## src/rtl/pll_lock_supervisor_pkg.sv

```systemverilog
// pll_sup_pkg: state type, default parameters and saturation limits shared by the supervisor
package pll_sup_pkg;
    typedef enum logic [2:0] {WAIT_LOCK, STABLE, MEASURE, RUN, FAULT} state_t;
    localparam int DEF_STABLE_CYCLES = 1024;
    localparam int DEF_REF_WINDOW = 16;
    localparam int DEF_RATIO = 18;
    localparam int DEF_TOL = 4;
    localparam int DEF_CNT_W = 16;
    localparam logic [7:0] LOSS_MAX = 8'hff;
    function automatic int expected(input int ratio, input int window);
        return ratio * window;
    endfunction
    localparam int EXPECTED = expected(DEF_RATIO, DEF_REF_WINDOW);
endpackage

```

## src/rtl/pll_lock_supervisor_if.sv

```systemverilog
// pll_lock_supervisor_if: lock/reference inputs and qualified reset/diagnostic outputs
interface pll_lock_supervisor_if import pll_sup_pkg::*; #(
    parameter int CNT_W = DEF_CNT_W
);
    logic pll_locked;
    logic ref_clk_sample;
    logic rst_out;
    logic ready;
    logic freq_ok;
    logic [CNT_W-1:0] freq_count;
    logic lock_lost;
    logic [7:0] lock_loss_count;
    modport master (
        output pll_locked, ref_clk_sample,
        input rst_out, ready, freq_ok, freq_count, lock_lost, lock_loss_count
    );
    modport slave (
        input pll_locked, ref_clk_sample,
        output rst_out, ready, freq_ok, freq_count, lock_lost, lock_loss_count
    );
endinterface

```

## src/rtl/pll_lock_supervisor_ref_freq_meter.sv

```systemverilog
// ref_freq_meter: counts core cycles across REF_WINDOW reference periods and grades the result
module ref_freq_meter import pll_sup_pkg::*; #(
    parameter int REF_WINDOW = DEF_REF_WINDOW,
    parameter int RATIO = DEF_RATIO,
    parameter int TOL = DEF_TOL,
    parameter int CNT_W = DEF_CNT_W
) (
    input logic clock,
    input logic reset,
    input logic enable,
    input logic ref_clk_sample,
    output logic done,
    output logic pass,
    output logic [CNT_W-1:0] count
);
    localparam int EW = $clog2(REF_WINDOW + 1);
    localparam logic [EW-1:0] LAST = EW'(REF_WINDOW - 1);
    localparam logic [CNT_W-1:0] EXP = CNT_W'(expected(RATIO, REF_WINDOW));
    localparam logic [CNT_W-1:0] TOL_V = CNT_W'(TOL);
    localparam logic [CNT_W-1:0] CNT_MAX = '1;
    if (64'(RATIO) * 64'(REF_WINDOW) + 64'(TOL) > (64'd1 << CNT_W) - 64'd1) begin : g_fit
        $error("RATIO*REF_WINDOW+TOL does not fit in CNT_W bits");
    end
    logic [2:0] sync;
    logic open, ref_rise, close_edge;
    logic [CNT_W-1:0] cnt, dev;
    logic [EW-1:0] edges;
    assign ref_rise = sync[1] & ~sync[2];
    assign close_edge = ref_rise && edges == LAST;
    // the window closes before cnt can wrap, so cnt+1 never overflows while open
    assign count = cnt + 1'b1;
    assign done = enable && open && (close_edge || count == CNT_MAX);
    assign dev = count >= EXP ? count - EXP : EXP - count;
    assign pass = dev <= TOL_V && count != CNT_MAX;
    always_ff @(posedge clock) begin
        if (reset) begin
            sync <= '0;
            open <= 1'b0;
            cnt <= '0;
            edges <= '0;
        end else begin
            sync <= {sync[1:0], ref_clk_sample};
            if (!enable) begin
                open <= 1'b0;
                cnt <= '0;
                edges <= '0;
            end else if (!open || done) begin
                open <= open ? close_edge : ref_rise;
                cnt <= '0;
                edges <= '0;
            end else begin
                cnt <= count;
                edges <= edges + EW'(ref_rise);
            end
        end
    end
endmodule

```

## src/rtl/pll_lock_supervisor.sv

```systemverilog
// pll_lock_supervisor: qualifies PLL lock by stability and measured frequency, then releases
// a synchronous reset and ready flag; tracks lock-loss diagnostics.
module pll_lock_supervisor import pll_sup_pkg::*; #(
    parameter int STABLE_CYCLES = DEF_STABLE_CYCLES,
    parameter int REF_WINDOW = DEF_REF_WINDOW,
    parameter int RATIO = DEF_RATIO,
    parameter int TOL = DEF_TOL,
    parameter int CNT_W = DEF_CNT_W
) (
    input logic clock,
    input logic reset,
    pll_lock_supervisor_if.slave bus
);
    localparam int SW = $clog2(STABLE_CYCLES + 1);
    localparam logic [SW-1:0] STAB_LAST = SW'(STABLE_CYCLES - 1);
    state_t state;
    logic lk_m, lk_s, active, done, pass;
    logic [SW-1:0] stab;
    logic [CNT_W-1:0] count;
    assign active = state == MEASURE || state == RUN || state == FAULT;
    ref_freq_meter #(
        .REF_WINDOW(REF_WINDOW), .RATIO(RATIO), .TOL(TOL), .CNT_W(CNT_W)
    ) u_meter (
        .clock(clock), .reset(reset), .enable(active), .ref_clk_sample(bus.ref_clk_sample),
        .done(done), .pass(pass), .count(count)
    );
    always_ff @(posedge clock) begin
        if (reset) begin
            state <= WAIT_LOCK;
            lk_m <= 1'b0;
            lk_s <= 1'b0;
            stab <= '0;
            bus.rst_out <= 1'b1;
            bus.ready <= 1'b0;
            bus.freq_ok <= 1'b0;
            bus.freq_count <= '0;
            bus.lock_lost <= 1'b0;
            bus.lock_loss_count <= '0;
        end else begin
            lk_m <= bus.pll_locked;
            lk_s <= lk_m;
            if (state == WAIT_LOCK) begin
                bus.rst_out <= 1'b1;
                bus.ready <= 1'b0;
                if (lk_s) begin
                    state <= STABLE;
                    stab <= '0;
                end
            // lock loss outranks a coinciding window close, which is discarded
            end else if (!lk_s) begin
                state <= WAIT_LOCK;
                bus.rst_out <= 1'b1;
                bus.ready <= 1'b0;
                bus.lock_lost <= 1'b1;
                bus.lock_loss_count <= bus.lock_loss_count + 8'(bus.lock_loss_count != LOSS_MAX);
            end else if (state == STABLE) begin
                stab <= stab + 1'b1;
                if (stab == STAB_LAST) state <= MEASURE;
            end else if (done) begin
                state <= pass ? RUN : FAULT;
                bus.rst_out <= !pass;
                bus.ready <= pass;
                bus.freq_ok <= pass;
                bus.freq_count <= count;
            end
        end
    end
endmodule

```

## src/flat_wrapper.sv

```systemverilog
// flat-port wrapper written by rule: the top's interface ports become plain ports
module pll_lock_supervisor_flat import pll_sup_pkg::*;
#(
    parameter int STABLE_CYCLES = DEF_STABLE_CYCLES,
    parameter int REF_WINDOW = DEF_REF_WINDOW,
    parameter int RATIO = DEF_RATIO,
    parameter int TOL = DEF_TOL,
    parameter int CNT_W = DEF_CNT_W
)
  (clock, reset, bus_pll_locked, bus_ref_clk_sample, bus_rst_out, bus_ready, bus_freq_ok, bus_freq_count, bus_lock_lost, bus_lock_loss_count);
  pll_lock_supervisor_if #(.CNT_W(CNT_W)) bus_i ();
  input logic clock;
  input logic reset;
  input wire logic [$bits(bus_i.pll_locked)-1:0] bus_pll_locked;
  input wire logic [$bits(bus_i.ref_clk_sample)-1:0] bus_ref_clk_sample;
  output wire logic [$bits(bus_i.rst_out)-1:0] bus_rst_out;
  output wire logic [$bits(bus_i.ready)-1:0] bus_ready;
  output wire logic [$bits(bus_i.freq_ok)-1:0] bus_freq_ok;
  output wire logic [$bits(bus_i.freq_count)-1:0] bus_freq_count;
  output wire logic [$bits(bus_i.lock_lost)-1:0] bus_lock_lost;
  output wire logic [$bits(bus_i.lock_loss_count)-1:0] bus_lock_loss_count;
  assign bus_i.pll_locked = bus_pll_locked;
  assign bus_i.ref_clk_sample = bus_ref_clk_sample;
  assign bus_rst_out = bus_i.rst_out;
  assign bus_ready = bus_i.ready;
  assign bus_freq_ok = bus_i.freq_ok;
  assign bus_freq_count = bus_i.freq_count;
  assign bus_lock_lost = bus_i.lock_lost;
  assign bus_lock_loss_count = bus_i.lock_loss_count;
  pll_lock_supervisor #(.STABLE_CYCLES(STABLE_CYCLES), .REF_WINDOW(REF_WINDOW), .RATIO(RATIO), .TOL(TOL), .CNT_W(CNT_W)) u_core (.clock(clock), .reset(reset), .bus(bus_i));
endmodule
```

## config.mk

```make
export PLATFORM = asap7
export DESIGN_NAME = pll_lock_supervisor_flat
export DESIGN_NICKNAME = d
export VERILOG_FILES = /design/src/rtl/pll_lock_supervisor_pkg.sv /design/src/rtl/pll_lock_supervisor_if.sv /design/src/rtl/pll_lock_supervisor_ref_freq_meter.sv /design/src/rtl/pll_lock_supervisor.sv /design/src/flat_wrapper.sv
export SDC_FILE = /design/constraint.sdc
export NUM_CORES = 1
export LEC_CHECK = 0
export ABC_CLOCK_PERIOD_IN_PS = 350
export CAP_MARGIN = 30
export CORE_MARGIN = 1
export CORE_UTILIZATION = 50
export CORNER = BC
export CTS_CLUSTER_DIAMETER = 50
export DETAILED_ROUTE_END_ITERATION = 16
export DONT_BUFFER_PORTS = 1
export PLACE_DENSITY_LB_ADDON = 0.2
export SETUP_SLACK_MARGIN = 10.0
export SYNTH_ARGS = -nofsm -noshare
export SYNTH_HDL_FRONTEND = slang
export SYNTH_HIERARCHICAL = 1
export SYNTH_MINIMUM_KEEP_SIZE = 0
export SYNTH_SLANG_ARGS = --single-unit
```

## constraint.sdc

```tcl
# times in ps, capacitances in fF
create_clock -name clock -period 350 [get_ports clock]
set_clock_uncertainty 15 [all_clocks]
set_input_delay 52.5 -clock clock [delete_from_list [all_inputs] [get_ports clock]]
set_output_delay 52.5 -clock clock [all_outputs]
set_load 1 [all_outputs]
```

==> results of run 1 <==
state kept, by name, indices dropped and copies added (netlist names):
signal and cells:
u_core/bus.freq_count 16, u_core/u_meter/cnt 16, u_core/stab 11, u_core/bus.lock_loss_count 8, u_core/u_meter/edges 5, u_core/state 3, u_core/u_meter/sync 3, u_core/bus.freq_ok 1
u_core/bus.lock_lost 1, u_core/bus.ready 1, u_core/bus.rst_out 1, u_core/lk_m 1, u_core/lk_s 1, u_core/u_meter/open 1
routing by layer:
metal / vias to the layer above / GRT usage, % / wire length, um
M3: 144 / 13.41 / 389
M5: 0 / 2.793 / 26
M7: - / 0 / 0
M2: 1732 / 16.15 / 351
M1: 1315 / - / -
M4: 38 / 1.856 / 45
M6: 0 / 0 / 0
cells in the final DEF, fill, tap and decap left out, types with 5 or more instances in the layout:
master and count:
NOR2x1 17, DFFHQNx1 69, NAND2x1 25, BUFx3 15
AND2x2 11, AOI21x1 5, AO21x1 12, OR5x1 8
OA21x2 10, BUFx2 15, OR3x1 21, INVx1 47
OA211x2 24, OR2x2 5, OAI21x1 9, OR4x1 16
AND3x2 20, XOR2x2 10, AND3x1 17, XNOR2x2 6
worst max path at each step:
stage,startpoint,endpoint,slack (ps),cells past startpoint
detailed placement,u_core/u_meter/cnt[4]$_SDFF_PP0_,u_core/bus.freq_count[2]$_SDFFE_PP0P_,20,11
global route,u_core/u_meter/cnt[3]$_SDFF_PP0_,u_core/bus.freq_count[6]$_SDFFE_PP0P_,12,11
CTS,u_core/u_meter/cnt[4]$_SDFF_PP0_,u_core/bus.freq_count[8]$_SDFFE_PP0P_,21,11
global placement,u_core/u_meter/cnt[4]$_SDFF_PP0_,u_core/bus.freq_count[6]$_SDFFE_PP0P_,22,11
floorplan,u_core/u_meter/cnt[2]$_SDFF_PP0_,u_core/bus.freq_ok$_SDFFE_PP0P_,-5,12
finish,u_core/u_meter/cnt[4]$_SDFF_PP0_,u_core/bus.freq_count[7]$_SDFFE_PP0P_,19,11
per-stage QoR:
step                total power (uW)  instance area [um^2]  hold WS [ps]
floorplan                      455.9                 50.20         17.41
global placement               447.6                 51.03         17.98
detailed placement             447.8                 51.03         18.20
CTS                            634.0                 52.88         7.615
global route                   649.5                 52.88         5.722
finish                         632.1                 52.88         8.279
Yosys cell counts, types with 2 or more instances:
| cell | count | area share, % |
|---|---|---|
| OA211x2 | 24 | 5.6 |
| DFFHQNx1 | 69 | 40 |
| AND4x1 | 2 | 0.41 |
| AND2x2 | 11 | 1.9 |
| AOI21x1 | 5 | 1.2 |
| AO21x1 | 12 | 2.1 |
| AOI211x1 | 2 | 0.70 |
| XOR2x2 | 10 | 3.2 |
| XNOR2x2 | 6 | 1.9 |
| BUFx6f | 7 | 2.1 |
| BUFx3 | 4 | 0.70 |
| AND3x2 | 20 | 4.1 |
| BUFx2 | 9 | 1.3 |
| OA21x2 | 10 | 2.1 |
| OR4x1 | 16 | 3.3 |
| AOI22x1 | 2 | 0.59 |
| OR3x1 | 21 | 3.7 |
| BUFx4f | 2 | 0.47 |
| OAI21x1 | 9 | 2.1 |
| AND3x1 | 17 | 3.0 |
| OR3x2 | 2 | 0.41 |
| INVx1 | 48 | 4.2 |
| NOR2x1 | 17 | 3.0 |
| NAND2x1 | 27 | 4.7 |
| AND5x1 | 2 | 0.47 |
| OR5x1 | 8 | 1.9 |
| OR2x2 | 5 | 0.88 |
critical path, delay by kind of cell (launching register included):
family / cells / cell delay, ps
buffers and inverters: 2 / 36
flip-flops: 1 / 41
XOR/XNOR: 1 / 28
AND/OR/NAND/NOR: 6 / 151
AO/OA/AOI/OAI: 2 / 49
repair_timing:
item	4_1_cts	5_1_grt
hold buffers	5	0
resized for setup	0	0
hold endpoints to repair	11	0
power groups by stage:
stage / registers [uW] / logic [uW] / clock network [uW]
CTS: 332 / 106 / 196
detailed placement: 345 / 103 / 0
floorplan: 334 / 122 / 0
finish: 332 / 106 / 194
global route: 334 / 111 / 205
global placement: 345 / 103 / 0
layout make-up:
| type | instances | area [um^2] | share of cell area (%) |
|---|---|---|---|
| clock buffers | 13 | 1.312 | 2.481 |
| clock inverters | 2 | 0.1750 | 0.3309 |
| inverters | 48 | 2.114 | 3.998 |
| multi-input cells | 238 | 25.38 | 48.00 |
| flip-flops and latches | 69 | 20.12 | 38.05 |
| well taps | 72 | 2.100 | 3.970 |
| repair buffers | 20 | 1.677 | 3.171 |
cells by family (layout without fill, tap and decap cells):
kind of cell / after synthesis / count (layout) / synth area share, %
and+or+nand+nor: 154 / 154 / 29.84
buffers and inverters: 70 / 83 / 8.763
DFF: 69 / 69 / 40.45
AOI/OAI and AO/OA: 68 / 68 / 15.80
xor gates and xnor gates: 16 / 16 / 5.158
==> metrics.txt, run 1 <==
Final period util=94.52%; via count=about 3200; Arr. time, crit path=about 350 ps; critical path type=reg2reg; Iter 0 DRT Violations=102; CP endpoint kind=flop; Tmin final=330.8 ps; TritonCTS clock tree=done; HP Start=reset; Die Ht=11.97 um; clk slew on worst S/H paths=25 ps; FF-to-FF Start=u_core/u_meter/cnt[4]$_SDFF_PP0_; ys flop type=DFFHQNx1; DIE AREA=between 100 and 150 um^2; post-synth net total=roughly 380; reg2reg end=u_core/bus.freq_count[7]$_SDFFE_PP0P_; total negative setup slack=0 ps; Setup WS post-layout=19.19 ps; worst vdd ir=4052 uV; Final Util=54.76%; Starting Density=between 50% and 60%; clock power share=30.6%; Highest Clock Rate=3.023 GHz; Worst Hold Path EP=u_core/bus.lock_loss_count[7]$_SDFFE_PP0P_; fill count=around 520; switching part of the total=29.59%; Final Hold Vio Count=0; # diodes=0; NumNets Final=390; max_slew headroom=56.58%; Synth Cell Area=49.75 um^2; HPWL Detailed=about 590 um; gr ovfl total=0; total wire length=813 um; Worst-Margin Slew=138.9 ps; Power Internal=445.0 uW; post-synthesis sequential area ratio=40.45%; worst path cell trace=OR4x2 -> OR4x1 -> OR3x1 -> XOR2x2 -> AND5x2 -> OA211x2 -> INVx2 -> OR3x1 -> BUFx3 -> NAND2x1 -> OA211x2; Slowest cell on crit path=DFFHQNx1; Root Buffer=BUFx2; port bufs=0; P_sw=187.0 uW; FF-to-FF path depth=11; async set-reset flop share out of synthesis=0%; drt drc=0; PD cells=approximately 12000 mW/mm^2; post-CTS setup buffers=0; Yosys warnings=34; CTS buffer count=9; worst stage delay on the critical path=41 ps; Worst Hold Class=in2reg; Die X=11.97 um; Clock Sinks=69; Vias per Instance=about 7.0; largest net degree at the start of global routing=32; vias in the first global route=2962; CTS HTree Levels=3; Placer Congestion=0.5447; Yosys reg bits=69; status=finished clean; Synth Instances=about 380; Synth cell types=37; unrepaired setup endpoints after global routing=no; critical path data required time=roughly 370 ps; fin cells=462; clk buf depth=2; All-Layer GR Usage=6.993%; final antenna-violating net count=0; Max FO, Critical Path=20; Core Area=96.58 um^2; Leak=0.03408 uW; Final setup viols=0; Setup WS pre-CTS=19.72 ps; Seq pwr share=between 50% and 60%; dpl cells=about 440; WL/cell=1.760 um; hold-critical path depth=2; First-pass DRT Iterations=4; Logic pwr share=16.8%; first-pass GRT wire length=1338 um; Syn Area/Cell=0.1320 um^2; Ports=32; Row Count=36; Area Overhead vs Synth=6.301%; Max Cap Viol=0; critical path startpoint category=flop; R2R Setup Slk=~19 ps; share of post-route cells with drive strength above 1=33.85%; max-slew violation count=0; Clock Latency Late Sink=46 ps
Power figures use the tool's default switching activity.
==> run 2: changes to the inputs <==
- PLACE_DENSITY: default -> 0.7
- PLACE_DENSITY_LB_ADDON: 0.2 -> default
==> metrics.txt, run 2 (synthesized netlist as in run 1, its figures left out) <==
Seq. cell area=20.12 um^2; clk slew on worst S/H paths=approximately 27 ps; vias in the first global route=3007; port bufs=0; Seq pwr share=46.9%; total negative setup slack=0 ps; multi-input logic area=approximately 25 um^2; Clock Latency Late Sink=47 ps; Tmin final=333.7 ps; Leak=0.03491 uW; TritonCTS clock tree=done; Final Hold Vio Count=0; CTS buffer count=9; Area Overhead vs Synth=7.825%; via count=3258; Logic pwr share=between 10% and 20%; CTS HTree Levels=3; max_slew headroom=between 50 and 60%; final instance area=53.64 um^2; Max Cap Viol=0; All-Layer GR Usage=around 7.3%; critical path data required time=373 ps; Final Util=55.54%; CP endpoint kind=flop; fill count=slightly above 500; # diodes=0; unrepaired setup endpoints after global routing=yes; PD cells=about 13000 mW/mm^2; status=finished clean; drt drc=0; switching part of the total=27.47%; Starting Density=51.51%; Clock Sinks=69; Die Ht=11.97 um; top flop regs=u_core/bus.freq_count: 16 flops, u_core/u_meter/cnt: 16 flops, u_core/stab: 11 flops; Placer Congestion=0.5375; total wire length=about 830 um; worst stage delay on the critical path=41 ps; most frequent cells in the layout=69 x DFFHQNx1, 47 x INVx1, 25 x NAND2x1; Worst Hold Class=in2reg; Buf+Inv Stages, Crit Path=2; DIE AREA=roughly 140 um^2; Row Count=36; Most common cell on crit path=OA21x2; Root Buffer=BUFx2; P_sw=194.7 uW; Ports=32; final antenna-violating net count=0; Max FO, Critical Path=5; Slowest cell on crit path=DFFHQNx1; critical path startpoint category=flop; Iter 0 DRT Violations=113; worst vdd ir=4253 uV; clk buf depth=2; WL/cell=approximately 1.8 um; first-pass GRT wire length=~1400 um; Final setup viols=0; Final period util=95.34%; Die X=11.97 um; critical path type=reg2reg; NumNets Final=around 400; Power Internal=514.2 uW; worst path cell trace=OR4x2 -> BUFx3 -> OR3x1 -> XNOR2x2 -> INVx1 -> OA21x2 -> OR5x1 -> AOI21x1 -> AND3x1 -> AND2x2 -> OA21x2 -> OA21x2 -> OA21x2; cell family with the largest share of critical-path delay=simple AND/OR/NAND/NOR gates; share of post-route cells with drive strength above 1=34.02%; largest net degree at the start of global routing=32; HPWL Detailed=roughly 600 um; Post-DP Area=a little over 50 um^2; Worst-Margin Slew=142.8 ps; Vias per Instance=7.037; First-pass DRT Iterations=4; clock power share=38.0%; commonest non-fill, non-tap cell in the layout=DFFHQNx1; Core Area=96.58 um^2; post-CTS setup buffers=0; max-slew violation count=0; Arr. time, crit path=around 360 ps; gr ovfl total=0; cts repair resizes=0; Highest Clock Rate=2.997 GHz
## run 2: cell count changes in the layout (fill, tap and decap cells not counted), sizes merged
cell / before / now
BUF: 33 / 34
## run 2: worst reg2reg max path, delay by kind of cell, from the launching register on
family | cells | stage delay [ps]
compound gates | 5 | 72
xor+xnor | 1 | 25
buf+inv | 2 | 33
flops | 1 | 41
simple gates | 5 | 138
## run 2: final timing paths
check	cells past startpoint	start	slack (ps)	endpoint
worst max-delay path	13	u_core/u_meter/cnt[4]$_SDFF_PP0_	16	u_core/state[0]$_SDFFE_PP0P_
worst max register to register	13	u_core/u_meter/cnt[4]$_SDFF_PP0_	16	u_core/state[0]$_SDFFE_PP0P_
worst min-delay path	2	reset	8	u_core/bus.lock_loss_count[7]$_SDFFE_PP0P_
worst min register to register	1	u_core/u_meter/sync[0]$_SDFF_PP0_	19	u_core/u_meter/sync[1]$_SDFF_PP0_
## run 2: through the flow
stage	worst slack [ps]	std cells	hold WS [ps]	total power, uW
6_report	16.32	463	8.375	709.0
5_1_grt	9.212	463	5.664	727.5
4_1_cts	19.23	463	7.666	709.4
3_5_place_dp	19.41	442	17.81	447.4
3_3_place_gp	19.39	442	17.80	447.1
2_1_floorplan	-4.700	377	17.41	455.9
## run 2: what timing repair did
item | CTS | global route
hold buffers | 5 | 0
endpoints found under the setup margin | 0 | 2
endpoints found under the hold margin | 11 | 0
## run 2: cell type report
class                      instances  area share, %
clock buffer                      14          3.860
sequential                        69          37.51
inverter                          48          3.941
clock inverter                     2         0.3262
multi-input combinational        238          47.32
timing repair buffer              20          3.126
tap                               72          3.914
## run 2: layer usage
layer / vias up / track usage, % / wire length [um]
M6: 0 / 0 / 0
M4: 33 / 2.293 / 48
M1: 1316 / - / -
M5: 0 / 2.709 / 24
M7: - / 0 / 0
M3: 149 / 14.05 / 409
M2: 1760 / 16.58 / 349
## run 2: power groups by stage
stage	logic, uW	registers [uW]	clock network [uW]
after floorplan	122	334	0
after global placement	102	345	0
after detailed placement	103	345	0
after CTS	105	332	272
after global routing	111	334	282
final	107	333	269
==> run 3: changes to the inputs <==
- ABC_CLOCK_PERIOD_IN_PS: 350 -> 420
- PLACE_DENSITY: 0.7 -> 0.68
- clock period: 350 -> 420 ps (I/O delays scaled with it)
==> metrics.txt, run 3 (synthesized netlist as in run 1, its figures left out) <==
Arr. time, crit path=399 ps; fill count=486; P_sw=154.0 uW; most frequent cells in the layout=69 x DFFHQNx1, 48 x INVx1, 27 x NAND2x1; post-CTS setup buffers=0; Leak=0.03250 uW; Highest Clock Rate=2.658 GHz; Clock Latency Late Sink=46 ps; share of post-route cells with drive strength above 1=30.40%; First-pass DRT Iterations=3; clk slew on worst S/H paths=25 ps; critical path data required time=443 ps; drt drc=0; cts repair resizes=0; WL/cell=roughly 1.8 um; gr ovfl total=0; Logic pwr share=15.4%; reg2reg end=u_core/bus.freq_count[7]$_SDFFE_PP0P_; CTS HTree Levels=3; clock power share=35.5%; Vias per Instance=7.170; final antenna-violating net count=0; HPWL Detailed=554.9 um; Core Area=a little under 100 um^2; WL M4=around 44 um; Root Buffer=BUFx2; top flop regs=u_core/bus.freq_count: 16 flops, u_core/u_meter/cnt: 16 flops, u_core/stab: 11 flops; # diodes=0; All-Layer GR Usage=6.832%; first-pass GRT wire length=1317 um; CP endpoint kind=flop; Max Cap Viol=0; DIE AREA=143.4 um^2; worst vdd ir=5065 uV; multi-input logic area=around 25 um^2; Seq. cell area=20.12 um^2; FF-to-FF path depth=11; largest net degree at the start of global routing=35; Row Count=36; Worst Hold Class=in2reg; Clock Sinks=69; hold_ws=5.649 ps; PD cells=10860 mW/mm^2; Die Ht=11.97 um; vias in the first global route=2871; Power Internal=410.4 uW; Die X=approximately 12 um; Final Util=53.82%; commonest non-fill, non-tap cell in the layout=DFFHQNx1; Final Hold Vio Count=0; Ports=32; HP Start=reset; Seq pwr share=49.1%; max_slew headroom=55.71%; switching part of the total=27.29%; M3 WL=384 um; via count=3205; R2R Setup Slk=roughly 44 ps; Final setup viols=0; FF-to-FF Start=u_core/u_meter/cnt[3]$_SDFF_PP0_; total negative setup slack=0 ps; critical path startpoint category=flop; Tmin final=376.2 ps; total wire length=794 um; NumNets Final=~380; unrepaired setup endpoints after global routing=no; CTS buffer count=9; max-slew violation count=0; critical path type=reg2reg; Worst-Margin Slew=141.7 ps; Iter 0 DRT Violations=~110; TritonCTS clock tree=done; Starting Density=between 50% and 60%; Area Overhead vs Synth=4.484%; Max FO, Critical Path=34; Worst Hold Path EP=u_core/u_meter/sync[0]$_SDFF_PP0_; M2 wire length=341 um; status=finished clean; port bufs=0; Placer Congestion=0.5228; Final period util=89.56%; clk buf depth=2; hold-critical path depth=2
[run 3: area by class of cell]
type / instances / share of cell area, %
clock buffers: 14 / 3.590
repair buffers: 5 / 0.8696
well taps: 72 / 4.039
clock inverters: 1 / 0.1403
flip-flops and latches: 69 / 38.71
multi-input cells: 238 / 48.61
inverters: 48 / 4.039
[run 3: critical path, cell delays in order (launching register included)]
cell	delay [ps]
DFFHQNx1	52
OR4x2	45
OR4x1	40
OR3x1	28
XOR2x2	29
AND5x2	30
OA211x2	28
INVx1	10
OR3x1	23
BUFx6f	24
NAND2x1	13
OA211x2	20
[run 3: metal layers]
metal	GRT usage [%]	part of all wire, %
M2	15.80	43
M3	13.05	48
M4	1.911	5.5
M5	2.681	3.0
M6	0	0
M7	0	0
[run 3: timing repair]
item	in CTS	in global routing
endpoints found under the hold margin	8	0
hold buffers	3	0
endpoints found under the setup margin	0	0
[run 3: how the worst max path moves through the flow]
| stage | from | endpoint | slack (ps) | cells past startpoint |
|---|---|---|---|---|
| 2_1_floorplan | u_core/u_meter/cnt[2]$_SDFF_PP0_ | u_core/bus.freq_count[12]$_SDFFE_PP0P_ | 57 | 12 |
| 3_3_place_gp | u_core/u_meter/cnt[2]$_SDFF_PP0_ | u_core/bus.freq_count[7]$_SDFFE_PP0P_ | 53 | 11 |
| 3_5_place_dp | u_core/u_meter/cnt[2]$_SDFF_PP0_ | u_core/bus.freq_count[7]$_SDFFE_PP0P_ | 47 | 11 |
| 4_1_cts | u_core/u_meter/cnt[3]$_SDFF_PP0_ | u_core/bus.freq_count[7]$_SDFFE_PP0P_ | 48 | 11 |
| 5_1_grt | u_core/u_meter/cnt[3]$_SDFF_PP0_ | u_core/bus.freq_count[7]$_SDFFE_PP0P_ | 35 | 11 |
| 6_report | u_core/u_meter/cnt[3]$_SDFF_PP0_ | u_core/bus.freq_count[7]$_SDFFE_PP0P_ | 44 | 11 |
[run 3: power by group through the flow]
stage	clock [uW]	sequential (uW)	combinational (uW)
2_1_floorplan	0	278	102
3_3_place_gp	0	287	85.5
3_5_place_dp	0	288	85.5
4_1_cts	202	277	86.9
5_1_grt	211	278	91.3
6_report	200	277	86.7
[run 3: stage by stage]
stage               setup slack [ps]  area [um^2]  power (uW)  std cells
floorplan                      57.28        49.75       380.0        377
global placement               52.83        49.82       373.0        429
detailed placement             47.08        49.82       373.0        429
CTS                            47.84        51.98       566.7        447
global route                   35.14        51.98       580.5        447
finish                         43.84        51.98       564.5        447
